## src/rtl/fetch_sequencer.sv

```systemverilog
// Instruction-fetch sequencer: owns the architectural PC, drives the imem
// request/ack handshake and the IF output register (delay-slot redirects, flushes).
module fetch_sequencer #(
  parameter logic [31:0] RESET_PC = 32'h0000_3000
) (
  input  logic        clk,
  input  logic        reset,
  input  logic        stall,
  input  logic        redir_valid,
  input  logic [31:0] redir_pc,
  input  logic        flush_valid,
  input  logic [31:0] flush_pc,
  output logic        imem_req,
  output logic [31:0] imem_addr,
  input  logic        imem_ack,
  input  logic [31:0] imem_rdata,
  output logic        if_valid,
  output logic [31:0] if_pc,
  output logic [31:0] if_instr,
  output logic        if_adel
);

  typedef enum logic [0:0] {ST_FETCH = 1'b0, ST_HOLD = 1'b1} state_t;

  state_t      state_r;
  logic [31:0] pc_r, req_addr_r, pend_pc_r, hold_pc_r, hold_instr_r;
  logic        pend_v_r, drop_r, hold_v_r, hold_adel_r;

  logic        consume_s, out_free_s, misaligned_s, ack_s, outstanding_s;
  logic [31:0] nxt_s, target_s, word_s;

  function automatic logic aligned(input logic [31:0] addr);
    return (addr[1:0] == 2'b00);
  endfunction

  assign consume_s     = if_valid & ~stall;
  assign out_free_s    = ~if_valid | consume_s;
  assign misaligned_s  = ~aligned(req_addr_r);
  // A misaligned address is never sent to memory; it completes at once as a faulting word.
  assign ack_s         = (state_r == ST_FETCH) & ((imem_req & imem_ack) | misaligned_s);
  assign outstanding_s = (state_r == ST_FETCH) & imem_req & ~imem_ack;
  assign nxt_s         = pend_v_r ? pend_pc_r : (pc_r + 32'd4);
  assign target_s      = redir_valid ? redir_pc : nxt_s;
  assign word_s        = misaligned_s ? 32'd0 : imem_rdata;
  assign imem_addr     = req_addr_r;

  // Fetch FSM, PC/redirect bookkeeping and the registered IF stage outputs.
  always_ff @(posedge clk) begin
    if (reset) begin
      state_r      <= ST_FETCH;
      pc_r         <= RESET_PC;
      req_addr_r   <= RESET_PC;
      pend_v_r     <= 1'b0;
      pend_pc_r    <= 32'd0;
      drop_r       <= 1'b0;
      hold_v_r     <= 1'b0;
      hold_pc_r    <= 32'd0;
      hold_instr_r <= 32'd0;
      hold_adel_r  <= 1'b0;
      imem_req     <= 1'b0;
      if_valid     <= 1'b0;
      if_pc        <= 32'd0;
      if_instr     <= 32'd0;
      if_adel      <= 1'b0;
    end else if (flush_valid) begin
      state_r  <= ST_FETCH;
      pc_r     <= flush_pc;
      pend_v_r <= 1'b0;
      hold_v_r <= 1'b0;
      if_valid <= 1'b0;
      // An unacked request must still complete; its word is discarded later.
      if (outstanding_s) begin
        drop_r   <= 1'b1;
        imem_req <= 1'b1;
      end else begin
        drop_r     <= 1'b0;
        req_addr_r <= flush_pc;
        imem_req   <= aligned(flush_pc);
      end
    end else begin
      case (state_r)
        ST_FETCH: begin
          if (ack_s && drop_r) begin
            drop_r     <= 1'b0;
            req_addr_r <= pc_r;
            imem_req   <= aligned(pc_r);
            if (consume_s) if_valid <= 1'b0;
          end else if (ack_s) begin
            pc_r       <= target_s;
            req_addr_r <= target_s;
            if (!redir_valid) pend_v_r <= 1'b0;
            if (out_free_s) begin
              if_valid <= 1'b1;
              if_pc    <= req_addr_r;
              if_instr <= word_s;
              if_adel  <= misaligned_s;
              imem_req <= aligned(target_s);
            end else begin
              hold_v_r     <= 1'b1;
              hold_pc_r    <= req_addr_r;
              hold_instr_r <= word_s;
              hold_adel_r  <= misaligned_s;
              imem_req     <= 1'b0;
              state_r      <= ST_HOLD;
            end
          end else begin
            imem_req <= 1'b1;
            // The in-flight word is the delay slot; park the target until it lands.
            if (redir_valid && !drop_r) begin
              pend_v_r  <= 1'b1;
              pend_pc_r <= redir_pc;
            end
            if (consume_s) if_valid <= 1'b0;
          end
        end
        ST_HOLD: begin
          if (redir_valid) begin
            pc_r       <= redir_pc;
            req_addr_r <= redir_pc;
          end
          if (out_free_s && hold_v_r) begin
            if_valid <= 1'b1;
            if_pc    <= hold_pc_r;
            if_instr <= hold_instr_r;
            if_adel  <= hold_adel_r;
            hold_v_r <= 1'b0;
            state_r  <= ST_FETCH;
            imem_req <= aligned(redir_valid ? redir_pc : req_addr_r);
          end else begin
            imem_req <= 1'b0;
          end
        end
        default: begin
          state_r  <= ST_FETCH;
          imem_req <= 1'b0;
        end
      endcase
    end
  end

endmodule

```

## config.mk

```make
export PLATFORM = asap7
export DESIGN_NAME = fetch_sequencer
export DESIGN_NICKNAME = d
export VERILOG_FILES = /design/src/rtl/fetch_sequencer.sv
export SDC_FILE = /design/constraint.sdc
export NUM_CORES = 1
export LEC_CHECK = 0
export ABC_AREA = 0
export BUFFER_PORTS_ARGS = -buffer_cell BUFx2_ASAP7_75t_R
export CORE_MARGIN = 2
export CORE_UTILIZATION = 35
export CORNER = TC
export DETAILED_ROUTE_END_ITERATION = 6
export PLACE_DENSITY = 0.59
export SETUP_SLACK_MARGIN = 15.0
export SYNTH_ARGS = -nofsm -noshare
export SYNTH_HDL_FRONTEND = slang
export SYNTH_SLANG_ARGS = --single-unit
```

## constraint.sdc

```tcl
# times in ps, capacitances in fF
create_clock -name clk -period 940 [get_ports clk]
set_input_delay 47 -clock clk [delete_from_list [all_inputs] [get_ports clk]]
set_output_delay 47 -clock clk [all_outputs]
set_load 2 [all_outputs]
```

==> out/results.txt, run 1 <==
The tools report the number of nets in the finished design as 1653. Yosys attributes the largest share of cell area to DFFHQNx1_ASAP7_75t_R (36%), OA211x2_ASAP7_75t_R (14%), AOI211x1_ASAP7_75t_R (8.1%). Subtracting the final worst setup slack from the clock period gives 544 ps. The logs give 131 for the largest net degree at the start of global routing and 396 ps for the final worst slack.

The share of final-layout standard cells stronger than drive strength 1 was 0.409. The tools report the CTS H-tree depth as 1. The cell type with the largest total area after synthesis is DFFHQNx1_ASAP7_75t_R. The first routing iteration left 386 violations.

The repair_antennas step left the layout with diodes totalling 0. The initial cell density of the core is 0.357, and the final-layout setup total negative slack is 0 ps. From bottom edge to top edge, the die measures 27.1 um. 201 I/O pins were placed.

The worst register-to-register path has a depth of 8. After floorplanning, the core was sized to cover 522 sq um. In this run the worst hold path is classified as in -> reg. The wire-length estimate of the detail-placed layout is 3560 um.

The remaining number of nets flagged by the antenna check after routing came out at 0. The required time of the critical path is 1014 ps. In this run the critical register-to-register path is captured at imem_addr[27]$_SDFFE_PP0P_. For this design the static power due to leakage is 171 nW.

Relative to the synthesized area, the layout overhead comes to 10.6%. For this design the ratio of total power to cell area is 4020 nW/um^2. The combined global-route utilization of all metal layers is 0.0828, and the ratio of routed vias to standard cells is 8.34. The total count of max-transition violations in the final report came out at 0. The flow ran to the end, and the final reports show no timing, DRC or antenna violations. The global-route wire length before repair came out at 7750 um.

Setup repair after global routing left no endpoint under its margin. The number of cell rows was 84. Across the routed clock network, the largest skew measured is 7.61 ps.

The buffer levels on the longest clock path was 3; the share of the synthesized area in the top cell type was 0.363. The number of gates resized after CTS was 0. The tools report the total setup buffers inserted after CTS as 0. After clock tree synthesis, the clock-pin slew on the worst setup and hold paths is 17 ps. The startpoint identified for the worst register-to-register timing path is state_r$_SDFF_PP0_. The start point of the worst hold path was redir_pc[29]. The number of failing hold endpoints at the final stage was 0; the count of yosys warnings during synthesis was 1.

Walking the worst path, the cells encountered are NOR2x1, AND2x2, AO221x1, BUFx3, AO221x1, AO21x1, AO21x1, AND3x1. Type of element capturing the critical path: a register. The filler-free cell count of the finished design is 1727. TritonCTS built the clock tree. The fmax came out at 1840 MHz. The run gives 1420 as the number of cells produced by synthesis. Headroom to the max-slew limit: 0.176.

Synthesis inferred 232 register bits. The largest driver fanout on the critical path is 45, and the quantity of I/O buffers inserted on ports is 200. Instance count along the most critical hold path: 2. The worst setup slack before clock tree synthesis was 373 ps. At the later pin of the worst-skew pair, clock insertion delay measures 84 ps. The path with the worst hold slack has its endpoint at pend_pc_r[29]$_SDFFE_PP0P_. The routed design has 5300 um of wire. The floorplan die width works out to 27.1 um. Number of CTS-inserted buffers: 15.

The cell at the slowest stage of the critical path is DFFHQNx3_ASAP7_75t_R. After routing the design area is 206 sq um. The biggest cell delay along the critical path is 124 ps, and the placement-stage cell area is 197 sq um. The run gives 0.363 as the register area share after synthesis.

The arrival time reported for the critical path endpoint is 618 ps, and the count of different cell masters after synthesis is 36. The number of max-cap violations came out at 0. For the utilization of the core after routing, the log shows 0.395. Global routing finished with a remaining overflow of 0. In the routed design, unresolved DRC markers number 0. At the pin with the least slew margin, the transition time is 264 ps.

The tools report the via count of the routed design as 14400. By startpoint and endpoint, the worst setup path is classified as reg -> reg. A synthesized cell averages 0.131 sq um. The tools report the launching element type of the critical path as a register. The final period utilization was 0.579.

Synthesis produced a netlist with a net count of 1522. The cell sitting at the root of the clock tree is a BUFx8_ASAP7_75t_R. After synthesis the cells add up to 186 sq um. The tools report the detailed-router iteration count before antenna repair as 4.

The total die area was 733 sq um; the maximum VDD drop was 1.71 mV. Counting every sink on the clock net gives 232. The final setup violation count was 0. The via count of the first global-routing pass is 12500.

Dividing the detail-routed wire length by the instance count gives 3.07 um. For flop-to-flop paths, the worst setup slack is 396 ps. Counting tap cells, the placed design contains a total of 1670 instances. Routability-driven placement finished with a final weighted congestion of 0.580.
==> critical path: cells and delay by family (launching register included) <==
| kind | cells | cell delay (ps) |
|---|---|---|
| flip-flops | 1 | 124 |
| AND/OR/NAND/NOR | 3 | 191 |
| AO/OA/AOI/OAI | 4 | 137 |
| buffers and inverters | 1 | 44 |
==> final cells by class <==
cell class / instances / area [sq um]
fillers: 2506 / 316
clock inverters: 2 / 0.175
well taps: 168 / 4.90
flip-flops and latches: 232 / 67.7
repair buffers: 250 / 18.6
clock buffers: 23 / 6.04
inverters: 148 / 6.52
multi-input cells: 904 / 102
==> metal layers <==
layer | global-route usage | routed length, um | vias up
M1 | - | - | 5371
M2 | 0.210 | 2260 | 7932
M3 | 0.150 | 2300 | 967
M4 | 0.0264 | 571 | 133
M5 | 0.0179 | 171 | 0
M6 | 0 | 0 | 0
M7 | 0 | 0 | -
==> layout by cell type, fill, tap and decap left out, drive strengths merged, types with 4 or more instances in the layout <==
cell type / Yosys / layout
BUF: 136 / 273
DFFHQN: 232 / 232
OA211: 217 / 217
NAND2: 172 / 172
INV: 148 / 150
AOI211: 86 / 86
AND3: 52 / 52
OR3: 50 / 50
OA21: 48 / 48
AO21: 42 / 42
OR2: 41 / 41
AO221: 32 / 32
AND2: 21 / 21
NOR2: 19 / 19
OAI21: 18 / 18
OR4: 17 / 17
AOI21: 12 / 12
AOI22: 12 / 12
AOI221: 11 / 11
XNOR2: 9 / 9
AO222: 7 / 7
AO32: 7 / 7
XOR2: 5 / 5
AO22: 4 / 4
OA222: 4 / 4
OA22: 4 / 4
AND4: 4 / 4
==> power breakdown <==
group,internal [mW],switching (mW)
logic,0.102,0.115
registers,0.339,0.0269
clock network,0.136,0.109
==> cells by family (layout without fill, tap and decap cells) <==
logic type             count (synthesis)  in the layout  share of synthesized area
AO/OA/AOI/OAI                        510            510                      0.355
XOR/XNOR                              14             14                     0.0121
buffers and inverters                284            423                     0.0890
flip-flops                           232            232                      0.363
AND/OR/NAND/NOR                      380            380                      0.181
==> sequential cells by signal (all words and copies together) (netlist names) <==
signal,cells
pc_r,32
if_valid,1
drop_r,1
imem_addr,32
if_adel,1
hold_instr_r,32
if_instr,32
state_r,1
hold_pc_r,32
hold_adel_r,1
pend_pc_r,32
imem_req,1
hold_v_r,1
pend_v_r,1
if_pc,32
==> Yosys cell counts, drive strengths merged <==
| cell | number |
|---|---|
| AO221 | 32 |
| NAND2 | 172 |
| OR5 | 2 |
| OAI21 | 18 |
| OA222 | 4 |
| NOR3 | 2 |
| DFFHQN | 232 |
| AO32 | 7 |
| INV | 148 |
| XOR2 | 5 |
| AND4 | 4 |
| OA21 | 48 |
| XNOR2 | 9 |
| OAI22 | 2 |
| AND2 | 21 |
| OA22 | 4 |
| OA33 | 1 |
| BUF | 136 |
| AOI221 | 11 |
| AO22 | 4 |
| AOI22 | 12 |
| AOI21 | 12 |
| OR4 | 17 |
| AO21 | 42 |
| AND3 | 52 |
| AO31 | 1 |
| OA221 | 1 |
| AOI211 | 86 |
| OR2 | 41 |
| OA31 | 1 |
| OR3 | 50 |
| AO222 | 7 |
| NOR2 | 19 |
| OA211 | 217 |
==> worst max-delay path by stage <==
stage,from,end,slack [ps],cells after the start
after floorplan,pc_r[6]$_SDFFE_PP0P_,pc_r[20]$_SDFFE_PP0P_,575,8
after global routing,imem_addr[1]$_SDFFE_PP0P_,if_pc[21]$_SDFFE_PP0P_,374,8
after CTS,imem_addr[1]$_SDFFE_PP0P_,if_pc[21]$_SDFFE_PP0P_,394,8
final,state_r$_SDFF_PP0_,imem_addr[27]$_SDFFE_PP0P_,396,8
after detailed placement,flush_valid,imem_addr[16]$_SDFFE_PP0P_,373,10
after global placement,flush_valid,imem_addr[16]$_SDFFE_PP0P_,374,10
==> stage by stage <==
step | power (mW) | hold slack, ps
4_1_cts | 0.832 | 0.801
2_1_floorplan | 0.538 | 56.4
3_5_place_dp | 0.591 | 57.9
3_3_place_gp | 0.590 | 58.0
6_report | 0.828 | 4.74
5_1_grt | 0.852 | 0.113
==> timing repair <==
| item | 4_1_cts | 5_1_grt |
|---|---|---|
| hold endpoints to repair | 31 | 1 |
| setup endpoints to repair | 0 | 0 |
| hold buffers | 31 | 1 |
(Power assumes the default switching activity.)
==> run 2: changes to the inputs <==
--- a/config.mk
+++ b/config.mk
@@ -11,7 +11,7 @@
 export CORE_UTILIZATION = 35
 export CORNER = TC
 export DETAILED_ROUTE_END_ITERATION = 6
-export PLACE_DENSITY = 0.59
+export PLACE_DENSITY = 0.61
 export SETUP_SLACK_MARGIN = 15.0
 export SYNTH_ARGS = -nofsm -noshare
 export SYNTH_HDL_FRONTEND = slang
==> constraint.sdc (replaced) <==
# times in ps, capacitances in fF
create_clock -name clk -period 480 [get_ports clk]
set_input_delay 24 -clock clk [delete_from_list [all_inputs] [get_ports clk]]
set_output_delay 24 -clock clk [all_outputs]
set_load 2 [all_outputs]
==> run 2 against run 1 <==
Global-route usage increased by 0.19 points. Clock skew is 1.1 ps higher. Critical path depth shrank 1. Clock-buffer cell count shrank 3. Utilization is 1.8 points higher. Non-clock buffer count increased by 120. Critical path type unchanged. Critical endpoint is now pc_r[20]$_SDFFE_PP0P_. Largest power group unchanged.
==> out/results.txt, run 2 (synthesis gave the netlist of run 1 again) <==
The cell at the slowest stage of the critical path is DFFHQNx1_ASAP7_75t_R. The die covers 733 sq um. The tools report the largest net degree at the start of global routing as 105. The final setup violation count was 0. Via count of the first global-routing pass: 13400. The worst register-to-register path ends at pc_r[20]$_SDFFE_PP0P_.

The combined global-route utilization of all metal layers is 0.0847. Counting cells, the worst reg-to-reg path comes to 7. Summing all placed instances gives a cell area of 199 sq um. VDD sags by at most 3.03 mV. On the worst path, the slowest cell contributes a delay of 79 ps.

The tree built by TritonCTS fans out to 232 sinks. Along the worst path, the maximum fanout reaches 10. TritonCTS built the clock tree.

After detailed routing, the number of remaining DRC violations is 0. The design area was 215 sq um. 201 I/O pins were placed. The run gives 0.153 as the headroom to the max-slew limit. Commonest non-fill, non-tap cell in the layout: BUFx2_ASAP7_75t_R. The via count of the routed design was 15100; the number of failing hold endpoints at the final stage was 0. In this run the register-to-register setup slack is 64 ps.

The slew of the pin with the lowest slew margin is 271 ps. After detailed routing, the number of vias per cell comes to 8.17. The critical register-to-register path startpoint was pc_r[2]$_SDFFE_PP0P_. The total overflow left after global routing is 0. The total wire length came out at 5410 um. In the layout the commonest cells are BUFx2_ASAP7_75t_R (336), DFFHQNx1_ASAP7_75t_R (231), OA211x2_ASAP7_75t_R (217). The number of antenna diodes in the final layout is 0. Data arrives at the worst endpoint at 483 ps. Post-CTS timing repair inserted 0 buffers for setup.

The instance count along the most critical hold path was 3; the HPWL reported at the end of detailed placement was 3650 um. Setup repair after global routing left no endpoint under its margin. The fmax is 2410 MHz. Clock-pin slew on the worst setup and hold paths: 18 ps.

The setup path with the least slack is of type reg -> reg. For this design the static power due to leakage is 182 nW. For the remaining number of nets flagged by the antenna check after routing, the log shows 0. The final period utilization is 0.866, and the required time of the critical path is 548 ps.

Average wire per cell in the routed design: 2.93 um. Routability-driven placement finished with a final weighted congestion of 0.606. The tools report the final-layout setup total negative slack as 0 ps. Start point of the worst hold path: flush_pc[31]. From bottom edge to top edge, the die measures 27.1 um.

The number of buffers and inverters on the critical path is 0. The first routing iteration left 486 violations. The quantity of I/O buffers inserted on ports was 200. Power spread over the standard cell area amounts to 7600 nW/um^2. The capture endpoint of the worst hold path was pc_r[31]$_SDFFE_PP0P_. The clock passes through at most 3 buffers. In this run the standard cell core region covers 522 sq um.

Share of final-layout standard cells stronger than drive strength 1: 0.451. The minimum clock period after layout is 416 ps. The tightest min-delay check is of the in -> reg type. The logs give 0.357 for the initial cell density of the core and 84 for the number of cell rows. The clock latency on the worst-skew pair was 85 ps. Total count of max-transition violations in the final report: 0. STA classifies the critical path endpoint as a register.

The launching element type of the critical path is a register. The die is 27.1 um wide. In this design, the largest share of critical-path delay is due to simple AND/OR/NAND/NOR gates.

Traced cell by cell, the critical path runs through OR5x1, OR4x1, OR3x1, OA21x2, OA211x2, AO222x2, AOI211x1. After the last flow step, the layout net total stands at 1773. The tree is rooted in a BUFx8_ASAP7_75t_R. Detailed-router iteration count before antenna repair: 4. Across the run, the number of max-cap violations was 0.

The CTS H-tree depth is 1. The flow ran to the end, and the final reports show no timing, DRC or antenna violations. The run gives 15 as the number of CTS-inserted buffers. The post-synthesis to final-layout area growth was 15.5%.

Clock skew on the completed layout was measured at 8.73 ps. The global-route wire length before repair came out at 7950 um.
-- run 2: changes by cell type in the layout (fill, tap and decap cells not counted) --
cell / before / now
BUFx2_ASAP7_75t_R: 233 / 336
INVx8_ASAP7_75t_R: 0 / 1
BUFx4f_ASAP7_75t_R: 2 / 1
BUFx3_ASAP7_75t_R: 16 / 27
INVx3_ASAP7_75t_R: 2 / 4
BUFx6f_ASAP7_75t_R: 2 / 6
-- run 2: report_power, final --
part,internal [mW],switching [mW],total [mW]
registers,0.664,0.0518,0.716
clock network,0.255,0.219,0.474
logic,0.213,0.233,0.446
-- run 2: area by class of cell --
cell class              instances  area (sq um)
fillers                      2467           307
multi-input cells             904           102
well taps                     168          4.90
flip-flops and latches        232          67.7
clock buffers                  20          5.64
clock inverters                 5         0.467
inverters                     148          6.52
repair buffers                370          28.0
-- run 2: how the worst max path moves through the flow --
stage               slack [ps]                 startpoint                  endpoint  cells past startpoint
floorplan                  115       pc_r[6]$_SDFFE_PP0P_     pc_r[20]$_SDFFE_PP0P_                      8
global placement            78       pc_r[2]$_SDFFE_PP0P_     pc_r[20]$_SDFFE_PP0P_                      7
detailed placement          76       pc_r[2]$_SDFFE_PP0P_     pc_r[20]$_SDFFE_PP0P_                      7
CTS                         70       pc_r[2]$_SDFFE_PP0P_     pc_r[20]$_SDFFE_PP0P_                      7
global route                57  imem_addr[1]$_SDFFE_PP0P_  if_instr[1]$_SDFFE_PP0P_                      8
finish                      64       pc_r[2]$_SDFFE_PP0P_     pc_r[20]$_SDFFE_PP0P_                      7
-- run 2: timing repair --
action                    4_1_cts  5_1_grt
hold buffers                  134        2
hold endpoints to repair      136        2
gates resized for setup         0        0
-- run 2: metrics by stage --
| stage | cells | setup slack (ps) | hold slack, ps | power, mW | utilization |
|---|---|---|---|---|---|
| after global placement | 1686 | 78.0 | 58.0 | 1.16 | 0.382 |
| final | 1847 | 64.4 | 2.19 | 1.64 | 0.413 |
| after CTS | 1845 | 69.6 | 0.0398 | 1.64 | 0.412 |
| after floorplan | 1420 | 115 | 39.5 | 1.05 | - |
| after detailed placement | 1686 | 75.6 | 57.9 | 1.16 | 0.382 |
| after global routing | 1847 | 56.8 | 0.557 | 1.68 | 0.413 |
-- run 2: per-layer routing --
| layer | wire length (um) | GRT usage |
|---|---|---|
| M2 | 2180 | 0.204 |
| M3 | 2480 | 0.163 |
| M4 | 585 | 0.0271 |
| M5 | 170 | 0.0180 |
| M6 | 0 | 0 |
| M7 | 0 | 0 |
-- run 2: tightest hold or removal path: stages --
cell and delay (ps):
BUFx2_ASAP7_75t_R 18, OA222x2_ASAP7_75t_R 26, OA211x2_ASAP7_75t_R 32
